[src/rtl/pipe_adder_pkg.sv]
// Shared constants for the segmented pipelined adder.
// Latency: n/a (constants only).
// Backpressure: n/a.
package pipe_adder_pkg;

  // Default operand width and bits added per pipeline stage.
  localparam int DEF_WIDTH = 16;
  localparam int DEF_SEG_W = 4;

endpackage

[src/rtl/pipe_adder_seg.sv]
// One adder stage: SEG_W-bit add with carry in/out, registered with its valid bit.
// Latency: 1 cycle when en=1.
// Backpressure: en=0 freezes sum, carry and valid.
//
// Ports: clk, rstn (async active-low), en (advance), vld_in/vld (slot valid),
//        a/b/ci (segment operands, carry in), s/co (registered sum, carry out).
module pipe_adder_seg
  import pipe_adder_pkg::*;
#(
  parameter int SEG_W = DEF_SEG_W
) (
  input  logic             clk,
  input  logic             rstn,
  input  logic             en,
  input  logic             vld_in,
  input  logic [SEG_W-1:0] a,
  input  logic [SEG_W-1:0] b,
  input  logic             ci,
  output logic             vld,
  output logic [SEG_W-1:0] s,
  output logic             co
);

  logic [SEG_W:0] sum;

  assign sum = {1'b0, a} + {1'b0, b} + {{SEG_W{1'b0}}, ci};

  always_ff @(posedge clk or negedge rstn) begin
    if (!rstn) begin
      vld <= 1'b0;
      s   <= '0;
      co  <= 1'b0;
    end else if (en) begin
      vld <= vld_in;
      s   <= sum[SEG_W-1:0];
      co  <= sum[SEG_W];
    end
  end

endmodule

[src/rtl/pipe_adder_param.sv]
// Pipelined add/subtract, SEG_W bits per stage with carry rippling stage to stage.
// Latency: STAGES = WIDTH/SEG_W cycles, one result per cycle.
// Backpressure: whole pipe holds when out_valid && !out_ready; in_ready = !out_valid | out_ready.
//
// Ports: clk, rstn (async active-low); in_valid/in_ready + a, b, ci, sub (operands);
//        out_valid/out_ready + s, co, ov (result, carry / no-borrow, signed overflow).
module pipe_adder_param
  import pipe_adder_pkg::*;
#(
  parameter int WIDTH = DEF_WIDTH,
  parameter int SEG_W = DEF_SEG_W
) (
  input  logic             clk,
  input  logic             rstn,
  input  logic             in_valid,
  output logic             in_ready,
  input  logic [WIDTH-1:0] a,
  input  logic [WIDTH-1:0] b,
  input  logic             ci,
  input  logic             sub,
  output logic             out_valid,
  input  logic             out_ready,
  output logic [WIDTH-1:0] s,
  output logic             co,
  output logic             ov
);

  localparam int STAGES = WIDTH / SEG_W;

  logic             adv;
  logic [WIDTH-1:0] b_eff;
  logic             c_eff;

  // Single advance enable: every stage moves together or the whole pipe holds.
  assign adv      = !out_valid || out_ready;
  assign in_ready = adv;

  // Subtraction folds into addition: a + ~b + ~ci == a - b - ci.
  assign b_eff = sub ? ~b : b;
  assign c_eff = sub ? ~ci : ci;

  for (genvar k = 0; k < STAGES; k++) begin : g_stg
    localparam int LO = k * SEG_W;
    localparam int HI = LO + SEG_W;

    // op_a/op_b: operand bits not yet added (this segment plus everything above).
    logic [WIDTH-LO-1:0] op_a;
    logic [WIDTH-LO-1:0] op_b;
    logic                carry_in;
    logic                vld_in;
    logic                vld;
    logic [SEG_W-1:0]    seg_s;
    logic                seg_co;
    // sum_w: all sum bits produced so far, aligned with this stage's output.
    logic [HI-1:0]       sum_w;

    if (k == 0) begin : g_head
      assign op_a     = a;
      assign op_b     = b_eff;
      assign carry_in = c_eff;
      assign vld_in   = in_valid;
    end else begin : g_body
      assign op_a     = g_stg[k-1].g_up.a_up;
      assign op_b     = g_stg[k-1].g_up.b_up;
      assign carry_in = g_stg[k-1].seg_co;
      assign vld_in   = g_stg[k-1].vld;
    end

    pipe_adder_seg #(.SEG_W(SEG_W)) u_seg (
      .clk    (clk),
      .rstn   (rstn),
      .en     (adv),
      .vld_in (vld_in),
      .a      (op_a[SEG_W-1:0]),
      .b      (op_b[SEG_W-1:0]),
      .ci     (carry_in),
      .vld    (vld),
      .s      (seg_s),
      .co     (seg_co)
    );

    // Deskew: lower sum segments ride alongside so the word completes at the last stage.
    if (k == 0) begin : g_s0
      assign sum_w = seg_s;
    end else begin : g_lo
      logic [LO-1:0] lo_q;
      always_ff @(posedge clk or negedge rstn) begin
        if (!rstn) begin
          lo_q <= '0;
        end else if (adv) begin
          lo_q <= g_stg[k-1].sum_w;
        end
      end
      assign sum_w = {seg_s, lo_q};
    end

    // Skew: upper operand segments wait here until their stage comes up.
    if (k < STAGES - 1) begin : g_up
      logic [WIDTH-HI-1:0] a_up;
      logic [WIDTH-HI-1:0] b_up;
      always_ff @(posedge clk or negedge rstn) begin
        if (!rstn) begin
          a_up <= '0;
          b_up <= '0;
        end else if (adv) begin
          a_up <= op_a[WIDTH-LO-1:SEG_W];
          b_up <= op_b[WIDTH-LO-1:SEG_W];
        end
      end
    end

    if (k == STAGES - 1) begin : g_out
      // Operand MSBs captured with the last segment so ov derives from registers only.
      logic a_msb_q;
      logic b_msb_q;
      always_ff @(posedge clk or negedge rstn) begin
        if (!rstn) begin
          a_msb_q <= 1'b0;
          b_msb_q <= 1'b0;
        end else if (adv) begin
          a_msb_q <= op_a[WIDTH-LO-1];
          b_msb_q <= op_b[WIDTH-LO-1];
        end
      end
      assign out_valid = vld;
      assign s         = sum_w;
      assign co        = seg_co;
      // Same-sign operands producing a different-sign result; all-zero under reset.
      assign ov        = (a_msb_q == b_msb_q) && (sum_w[HI-1] != a_msb_q);
    end
  end

endmodule

[config.mk]
export PLATFORM = ihp-sg13g2
export DESIGN_NAME = pipe_adder_param
export DESIGN_NICKNAME = d
export VERILOG_FILES = /design/src/rtl/pipe_adder_pkg.sv /design/src/rtl/pipe_adder_seg.sv /design/src/rtl/pipe_adder_param.sv
export SDC_FILE = /design/constraint.sdc
export NUM_CORES = 1
export LEC_CHECK = 0
export ABC_CLOCK_PERIOD_IN_PS = 3100
export BUFFER_PORTS_ARGS = -buffer_cell sg13g2_buf_2
export CAP_MARGIN = 20
export CELL_PAD_IN_SITES_DETAIL_PLACEMENT = 0
export CELL_PAD_IN_SITES_GLOBAL_PLACEMENT = 1
export CORE_MARGIN = 24
export CORE_UTILIZATION = 50
export CTS_CLUSTER_SIZE = 4
export DETAILED_ROUTE_END_ITERATION = 16
export GPL_TIMING_DRIVEN = 0
export PLACE_DENSITY_LB_ADDON = 0.1
export SYNTH_ARGS = -nofsm -noshare
export SYNTH_HDL_FRONTEND = slang
export SYNTH_SLANG_ARGS = --single-unit
[constraint.sdc]
create_clock -name clk -period 3.1 [get_ports clk]
set_clock_uncertainty 0.05 [all_clocks]
set_input_delay 0 -clock clk [delete_from_list [all_inputs] [get_ports clk]]
set_output_delay 0 -clock clk [all_outputs]
set_load 0.005 [all_outputs]
==> impl_metrics.json, run 1 <==
{
  "nWellTaps": 0,
  "io_pins": 58,
  "fillers": 723,
  "finalPower_w": 0.004502,
  "min_path_type": "input pin to asynchronous set/reset pin",
  "clock-sinks": 98,
  "setup_viol": 0,
  "insertion_delay_ps": 340,
  "status": "finished with violations",
  "metal4_usage_pct": 0,
  "synthCells": 386,
  "drtIter0Drc": 130,
  "criticalPathCategory": "register to register",
  "irDropWorstVdd_mv": 6.575,
  "start_util_pct": 52.75,
  "synth_area_per_cell_sq_um": 20.95,
  "power_frac_seq_pct": 59.7,
  "postCtsSetupRepairBufs": 0,
  "yosys.area.top_type": "dfrbpq_1",
  "first_pass_iters": 4,
  "r2r_slack_ps": 1270,
  "path_clk_slew_ps": 40,
  "grt_pass1_wl_mm": 22.03,
  "busiest_layer": "Metal2",
  "reg2reg_to": "g_stg[0].u_seg.co",
  "grt_max_degree": 17,
  "yosysSeqAreaShare_pct": 59.38,
  "yosys_warnings": 1,
  "htree_levels": 4,
  "crit_start": "g_stg[3].u_seg.vld",
  "place.gp.congestion": 0.4844,
  "slew_viol_final": 0,
  "p_leak_nw": 416.0,
  "core_area_sq_um": 15330,
  "worst_slew_pin_slew_ps": 295.8,
  "via_count": 3116,
  "num_antenna_cells": 0,
  "post-place-cells": 476,
  "drive_gt1_share_pct": 14.94,
  "clockRootBuffer": "buf_4",
  "antenna_found_initial": 0,
  "area_delta_synth_final_pct": 22.22,
  "synth_common_cells": "dfrbpq_1, mux2_1, o21ai_1",
  "max_cap_viol_count": 0,
  "cp-start-kind": "register",
  "relSlewSlack_pct": 88.20,
  "synth_seq_cells": 98,
  "ys_types": 26,
  "synth-main-ff-cell": "dfrbpq_1",
  "ant_nets": 0,
  "cts_tree": "built",
  "period_minus_slack_ps": 1831,
  "synth_top_area_share_pct": 59.38,
  "critPathCapture": "g_stg[0].u_seg.co",
  "hold_viol": 0,
  "cp.required_ps": 3270,
  "dpl.hpwl_mm": 10.66,
  "fanout_violations": 1,
  "cts_hold_buffers": 35,
  "layout.nets": 568,
  "grtUsagemetal3_pct": 10.90,
  "cp.arrival_ps": 2000,
  "die-area_sq_um": 30680,
  "p_clk_share_pct": 16.0,
  "numCtsBuffers": 17,
  "wl_per_cell_microns": 25.84,
  "syn_nets": 424,
  "switchingPower_w": 0.001014,
  "fmax_ghz": 0.5461,
  "yosysMostFrequentCell": "dfrbpq_1",
  "die_h_microns": 175.2,
  "period_share_pct": 59.07,
  "first_global_vias": 3421,
  "final_cells": 542,
  "powerDensity_nw_per_um2": 455.6,
  "gr-total-overflow": 0,
  "r2r_start": "g_stg[3].u_seg.vld",
  "grtUsageTotal_pct": 6.301,
  "fin_setup_tns_ps": 0,
  "path_max_fanout": 8,
  "combPwrFrac_pct": 24.3,
  "post_cts_resized": 0,
  "hold_slack_ps": 6.888,
  "violations": "max-fanout violations",
  "totalWireLength_mm": 14.00,
  "syn_area_sq_um": 8085,
  "intPower_w": 0.003488,
  "clock_path_buffers": 2,
  "end_kind": "register",
  "port_buffers": 57,
  "die_x_microns": 175.2,
  "vias_per_cell": 5.749,
  "use_metal2_pct": 14.67,
  "row_count": 32,
  "reg2regPathDepth": 8,
  "drc": 0,
  "synthTopCellsByArea": "dfrbpq_1, mux2_1, xnor2_1",
  "rsz0062_at_grt": "no",
  "netSwitchingFraction_pct": 22.51
}
[power groups by stage]
stage               registers, W  clock network, W  logic [W]
CTS                      0.00269          0.000734    0.00111
detailed placement       0.00271                 0    0.00107
finish                   0.00269          0.000722    0.00109
floorplan                0.00264                 0   0.000762
global placement         0.00270                 0    0.00101
global route             0.00274          0.000783    0.00122
[layer usage]
layer	part of all wire (%)	wire [microns]
Metal5	0	0
Metal2	52	7213
Metal3	48	6668
Metal4	0.87	122
[area by class of cell]
class / instances / area [sq um] / share of cell area [%]
timing repair buffer: 125 / 1328 / 13.44
sequential: 98 / 4801 / 48.59
inverter: 10 / 54.43 / 0.5509
clock inverter: 14 / 76.20 / 0.7712
clock buffer: 17 / 391.9 / 3.966
buffer: 16 / 127.0 / 1.285
multi-input combinational: 262 / 3103 / 31.40
[worst max-delay path, stage by stage (launching register included)]
cell and delay (ps):
dfrbpq_1 190, nor2b_1 180, inv_1 90, buf_1 170, o21ai_1 120, nor2_1 60
dlygate4sd3_1 380, a21o_1 110, dlygate4sd3_1 370
[worst min-delay path by stage]
stage	start	endpoint	slack, ps	depth (start not counted)
after floorplan	rstn	g_stg[0].g_up.a_up[0]	50	0
after global placement	a[6]	g_stg[0].g_up.a_up[2]	120	3
after detailed placement	a[6]	g_stg[0].g_up.a_up[2]	120	3
after CTS	rstn	g_stg[3].g_lo.lo_q[6]	7	2
after global routing	rstn	g_stg[3].u_seg.s[3]	4	2
final	rstn	g_stg[3].g_lo.lo_q[6]	7	2
[layout by cell type (no fill, tap or decap)]
cell type	n
dfrbpq_1	98
o21ai_1	45
nor2_1	20
a21o_1	1
nor3_1	4
nand4_1	1
nor2b_1	4
xor2_1	11
and2_1	5
xnor2_1	32
inv_1	24
or2_1	2
nand2b_2	1
nand3_1	1
or3_1	1
a221oi_1	3
nand2_1	37
buf_4	1
dlygate4sd3_1	35
buf_1	43
buf_8	16
buf_2	63
nor4_1	1
nand3b_1	2
nand2b_1	5
a22oi_1	2
a21oi_1	22
and3_1	2
mux2_1	60
[sequential cells by signal, summed over array words and instances (netlist names)]
register             count
g_stg.g_out.b_msb_q      1
g_stg.g_up.a_up         24
g_stg.g_out.a_msb_q      1
g_stg.g_up.b_up         24
g_stg.u_seg.co           4
g_stg.u_seg.s           16
g_stg.u_seg.vld          4
g_stg.g_lo.lo_q         24
[kinds of logic (layout without fill, tap and decap cells)]
family                 after synthesis  count (layout)  synth area share [%]
XOR/XNOR                            43              43                 7.720
AO/OA/AOI/OAI                       73              73                 8.482
multiplexers                        60              60                 13.47
flip-flops                          98              98                 59.38
buffers and inverters               26             182                 2.244
AND/OR/NAND/NOR                     86              86                 8.707
[per-stage QoR]
step / utilization (%) / setup slack [ps] / instance area (sq um)
2_1_floorplan: - / 2112 / 8085
3_3_place_gp: 56.12 / 1604 / 8602
3_5_place_dp: 57.68 / 1710 / 8842
4_1_cts: 64.46 / 1286 / 9881
5_1_grt: 64.46 / 1153 / 9881
6_report: 64.46 / 1269 / 9881
No activity file was read; power rests on OpenSTA's default activity.
==> inputs of run 2 (changes only) <==
- ABC_AREA: not set -> 1
- ABC_CLOCK_PERIOD_IN_PS: 3100 -> 1600
- CORE_UTILIZATION: 50 -> 42
- clock period: 3.1 -> 1.6 ns (I/O delays scaled with it)
==> impl_metrics.json, run 2 <==
{
  "first_global_vias": 3589,
  "slew_viol_final": 0,
  "whs_endpoint": "g_stg[0].g_up.b_up[5]",
  "grt_pass1_wl_mm": 24.56,
  "violations": "negative hold slack, max-fanout violations",
  "gr-total-overflow": 0,
  "synthCells": 417,
  "reg2reg_to": "g_stg[0].g_up.b_up[9]",
  "syn_area_sq_um": 7938,
  "critPathMostFrequentCell": "buf_1",
  "grtUsageTotal_pct": 6.489,
  "fin_ws_ps": 149.4,
  "rsz0062_at_grt": "no",
  "hold_viol": 1,
  "dpl.hpwl_mm": 11.94,
  "synth_common_cells": "dfrbpq_1, nand2_1, o21ai_1",
  "clockRootBuffer": "buf_4",
  "hold_depth": 4,
  "reg2regPathDepth": 7,
  "totalWireLength_mm": 15.87,
  "timing.critical_path.slowest_stage_cell": "buf_1",
  "relSlewSlack_pct": 87.49,
  "cp.arrival_ps": 1610,
  "place.gp.congestion": 0.4930,
  "nWellTaps": 0,
  "start_util_pct": 43.71,
  "r2r_start": "g_stg[3].u_seg.vld",
  "irDropWorstVdd_mv": 26.57,
  "core_area_sq_um": 18160,
  "crit_chain": "nor2b_1 -> buf_2 -> buf_1 -> buf_1 -> buf_1 -> buf_1 -> o21ai_1",
  "port_buffers": 56,
  "worst_slew_pin_slew_ps": 313.8,
  "wl_metal4_microns": 48,
  "cp_slowest_stage_delay_ps": 220,
  "row_count": 35,
  "htree_levels": 4,
  "cts_tree": "built",
  "end_kind": "register",
  "multi_input_area_sq_um": 2767,
  "yosysSeqAreaShare_pct": 60.48,
  "dp_slack_ps": 74.02,
  "critPathBufInv": 5,
  "synth_seq_cells": 98,
  "cp_num_cells": 7,
  "area_delta_synth_final_pct": 23.68,
  "grt_max_degree": 17,
  "crit_start": "g_stg[3].u_seg.vld",
  "synth_top_area_share_pct": 60.48,
  "min_from": "sub",
  "wl_metal2_mm": 8.423,
  "vias_per_cell": 5.570,
  "p_leak_nw": 587.2,
  "seq_area_sq_um": 4801,
  "die-area_sq_um": 34400,
  "die_h_microns": 185.5,
  "min_path_type": "input pin to register",
  "fillers": 1000,
  "period_share_pct": 90.66,
  "layout_commonest_cell": "dfrbpq_1",
  "first_pass_iters": 4,
  "io_pins": 58,
  "final_cell_mix": "dfrbpq_1, nand2_1, buf_2, buf_1, inv_1",
  "fin_setup_tns_ps": 0,
  "layout.nets": 605,
  "clock_path_buffers": 2,
  "drtIter0Drc": 119,
  "hold_slack_ps": -2.561,
  "syn_nets": 455,
  "clock-sinks": 98,
  "period_minus_slack_ps": 1451,
  "num_antenna_cells": 0,
  "synthTopCellsByArea": "dfrbpq_1, nand2_1, mux2_1",
  "numCtsBuffers": 17,
  "wl_per_cell_microns": 27.41,
  "yosys_warnings": 1,
  "wl_metal3_mm": 7.401,
  "ant_nets": 0,
  "crit_family": "buffers and inverters",
  "cp-start-kind": "register",
  "path_clk_slew_ps": 40,
  "r2r_slack_ps": 150,
  "insertion_delay_ps": 340,
  "yosysMostFrequentCell": "dfrbpq_1",
  "cp.required_ps": 1760,
  "drc": 0,
  "die_x_microns": 185.5,
  "fanout_violations": 1,
  "powerDensity_nw_per_um2": 892.1,
  "status": "finished with violations",
  "setup_viol": 0,
  "max_cap_viol_count": 0,
  "ys_types": 21,
  "synth-main-ff-cell": "dfrbpq_1",
  "criticalPathCategory": "register to register",
  "postCtsSetupRepairBufs": 0,
  "antenna_found_initial": 0,
  "fmax_ghz": 0.6894,
  "path_max_fanout": 8,
  "drive_gt1_share_pct": 15.54,
  "via_count": 3225,
  "reg_top3": "g_stg.g_up.a_up (24), g_stg.g_up.b_up (24), g_stg.g_lo.lo_q (24)",
  "synth_area_per_cell_sq_um": 19.04,
  "yosys.area.top_type": "dfrbpq_1"
}
==> run 2: cell types whose count changed after synthesis, moves of 5 or more <==
cell / change
o21ai_1: -7
xnor2_1: -8
inv_1: +20
and2_1: -5
nand2_1: +37
nand3_1: +6
a21oi_1: +9
xor2_1: +7
nand2_2: +6
nor2_1: +12
mux2_1: -32
==> run 2: how the worst max path moves through the flow <==
stage	endpoint
2_1_floorplan	g_stg[1].u_seg.co
3_3_place_gp	g_stg[1].g_up.a_up[5]
3_5_place_dp	g_stg[1].g_up.a_up[0]
4_1_cts	g_stg[1].g_up.a_up[0]
5_1_grt	g_stg[1].g_up.a_up[1]
6_report	g_stg[0].g_up.b_up[9]
==> run 2: metrics by stage <==
step           total power (W)  cells  util [%]  instance area, sq um  hold WS [ps]
2_1_floorplan         0.006535    417         -                  7938         47.01
3_3_place_gp          0.007227    473     46.50                  8446         129.5
3_5_place_dp          0.007353    509     47.94                  8707         130.1
4_1_cts               0.008846    579     54.03                  9812         1.643
5_1_grt               0.009252    579     54.06                  9818         7.638
6_report              0.008759    579     54.06                  9818        -2.561
==> run 2: layer usage <==
layer	global-route usage, %	vias to the layer above	part of all wire (%)
Metal1	-	1741	-
Metal4	0	0	0.30
Metal2	15.47	1470	53
Metal5	0	-	0
Metal3	10.96	14	47
==> run 2: final cells by class <==
cell class / count / area share, %
inverters: 30 / 1.663
flip-flops and latches: 98 / 48.90
clock buffers: 17 / 3.992
plain buffers: 20 / 2.107
repair buffers: 131 / 14.38
clock inverters: 14 / 0.7762
multi-input cells: 269 / 28.18
==> run 2: power breakdown <==
group	switching [W]	internal (W)
combinational	0.00110	0.00109
clock	0.000629	0.000781
sequential	0.000375	0.00478
total	0.00211	0.00665
==> run 2: what timing repair did <==
action	CTS	global route
hold endpoints to repair	31	0
gates resized for setup	0	3
endpoints found under the setup margin	0	16
hold buffers	39	0
==> run 2: logic make-up after synthesis <==
kind of cell / after synthesis / synth area share, %
flops: 98 / 60.48
simple gates: 127 / 12.39
compound gates: 72 / 8.389
buf+inv: 50 / 4.663
mux: 28 / 6.400
xor+xnor: 42 / 7.680
==> run 2: tightest hold or removal path: stages <==
cell     delay, ps
buf_16          60
buf_1          130
xnor2_1        100
o21ai_1         50
==> inputs of run 3 (changes only) <==
- CELL_PAD_IN_SITES_DETAIL_PLACEMENT: 0 -> not set
- CELL_PAD_IN_SITES_GLOBAL_PLACEMENT: 1 -> not set
- CORE_UTILIZATION: 42 -> 50
- PLACE_DENSITY: not set -> 0.76
- PLACE_DENSITY_LB_ADDON: 0.1 -> not set
==> impl_metrics.json, run 3 (synthesis results as in run 2) <==
{
  "area_delta_synth_final_pct": 23.66,
  "reg2regPathDepth": 7,
  "ant_nets": 0,
  "first_global_vias": 3455,
  "crit_chain": "nor2b_1 -> buf_2 -> buf_1 -> buf_1 -> buf_1 -> buf_1 -> o21ai_1",
  "cts_tree": "built",
  "die_x_microns": 174,
  "cp_slowest_stage_delay_ps": 230,
  "highest_layer": "Metal5",
  "num_antenna_cells": 0,
  "irDropWorstVdd_mv": 14.27,
  "powerDensity_nw_per_um2": 896.9,
  "grtUsageTotal_pct": 6.960,
  "wl_per_cell_microns": 26.69,
  "reg_top3": "g_stg.g_up.a_up (24), g_stg.g_up.b_up (24), g_stg.g_lo.lo_q (24)",
  "wl_metal4_microns": 407,
  "critPathMostFrequentCell": "buf_1",
  "vias_per_cell": 5.831,
  "p_leak_nw": 413.1,
  "whs_endpoint": "g_stg[0].u_seg.s[1]",
  "drive_gt1_share_pct": 15.37,
  "status": "finished with violations",
  "first_pass_iters": 4,
  "r2r_slack_ps": 100,
  "setup_viol": 0,
  "nWellTaps": 0,
  "dp_slack_ps": 122.1,
  "drc": 0,
  "clock-sinks": 98,
  "grt_pass1_wl_mm": 23.88,
  "max_cap_viol_count": 0,
  "antenna_found_initial": 0,
  "hold_slack_ps": 25.98,
  "criticalPathCategory": "register to register",
  "slew_viol_final": 0,
  "postCtsSetupRepairBufs": 0,
  "io_pins": 58,
  "drtIter0Drc": 230,
  "port_buffers": 56,
  "relSlewSlack_pct": 87.72,
  "core_area_sq_um": 15210,
  "insertion_delay_ps": 340,
  "fanout_violations": 1,
  "wl_metal3_mm": 6.493,
  "min_path_type": "input pin to register",
  "path_max_fanout": 8,
  "timing.critical_path.slowest_stage_cell": "buf_1",
  "cp-start-kind": "register",
  "reg2reg_to": "g_stg[0].g_up.b_up[9]",
  "place.gp.congestion": 0.4958,
  "cp.required_ps": 1760,
  "worst_slew_pin_slew_ps": 308.0,
  "hold_viol": 0,
  "start_util_pct": 52.18,
  "gr-total-overflow": 0,
  "final_util_pct": 64.53,
  "final_cell_mix": "dfrbpq_1, nand2_1, buf_2, buf_1, inv_1",
  "final_cells": 579,
  "fmax_ghz": 0.6682,
  "period_share_pct": 93.54,
  "wl_metal2_mm": 8.505,
  "layout.nets": 605,
  "totalWireLength_mm": 15.46,
  "htree_levels": 4,
  "min_from": "sub",
  "dpl.hpwl_mm": 11.52,
  "die-area_sq_um": 30280,
  "layout_commonest_cell": "dfrbpq_1",
  "fin_ws_ps": 103.3,
  "r2r_start": "g_stg[3].u_seg.vld",
  "path_clk_slew_ps": 40,
  "period_minus_slack_ps": 1497,
  "end_kind": "register",
  "die_h_microns": 174,
  "finalPower_w": 0.008804,
  "hold_depth": 5,
  "clock_path_buffers": 2,
  "clockRootBuffer": "buf_4",
  "post-place-cells": 509,
  "cp.arrival_ps": 1660,
  "via_count": 3376,
  "violations": "max-fanout violations",
  "grt_max_degree": 17,
  "row_count": 32,
  "numCtsBuffers": 17
}
## run 3: changes by cell type in the layout (fill, tap and decap cells not counted)
cell / before / now
buf_2: 63 / 62
buf_1: 47 / 48
## run 3: how the worst max path moves through the flow
stage	startpoint	slack, ps	to	cells past startpoint
after global routing	g_stg[3].u_seg.vld	-30	g_stg[2].g_lo.lo_q[3]	8
final	g_stg[3].u_seg.vld	100	g_stg[0].g_up.b_up[9]	7
after CTS	g_stg[3].u_seg.vld	110	g_stg[0].g_up.b_up[9]	8
after detailed placement	g_stg[3].u_seg.vld	120	g_stg[0].g_up.b_up[9]	8
after floorplan	g_stg[0].g_up.b_up[0]	590	g_stg[1].u_seg.co	11
after global placement	rstn	130	g_stg[3].g_lo.lo_q[1]	1
## run 3: per-stage QoR
stage	cell area, sq um	TNS, ps
final	9816	0
after detailed placement	8707	0
after CTS	9812	0
after global routing	9816	-55.20
after global placement	8446	0
after floorplan	7938	0
## run 3: final cells by class
| type | count | area [sq um] |
|---|---|---|
| sequential | 98 | 4801 |
| inverter | 30 | 163.3 |
| timing repair buffer | 131 | 1410 |
| multi-input combinational | 269 | 2767 |
| clock inverter | 14 | 76.20 |
| fill | 719 | 5396 |
| clock buffer | 17 | 391.9 |
| buffer | 20 | 206.8 |
## run 3: per-layer routing
layer / up-vias / global-route usage [%]
Metal4: 6 / 0
Metal5: - / 0
Metal2: 1562 / 18.25
Metal3: 64 / 10.46
Metal1: 1744 / -
## run 3: where the power goes
part           switching, W  internal, W  total (W)
sequential         0.000392      0.00478    0.00517
combinational       0.00114      0.00109    0.00223
clock              0.000619     0.000781    0.00140
total               0.00215      0.00665    0.00880
## run 3: worst max-delay path, delay by kind of cell, from the launching register on
family                 cells  cell delay, ps
AO/OA/AOI/OAI              1             120
buffers and inverters      5             850
flip-flops                 1             210
AND/OR/NAND/NOR            1             140
## run 3: what timing repair did
item,4_1_cts,5_1_grt
hold endpoints to repair,30,0
hold buffers,39,0
setup endpoints to repair,0,13
resized for setup,0,2
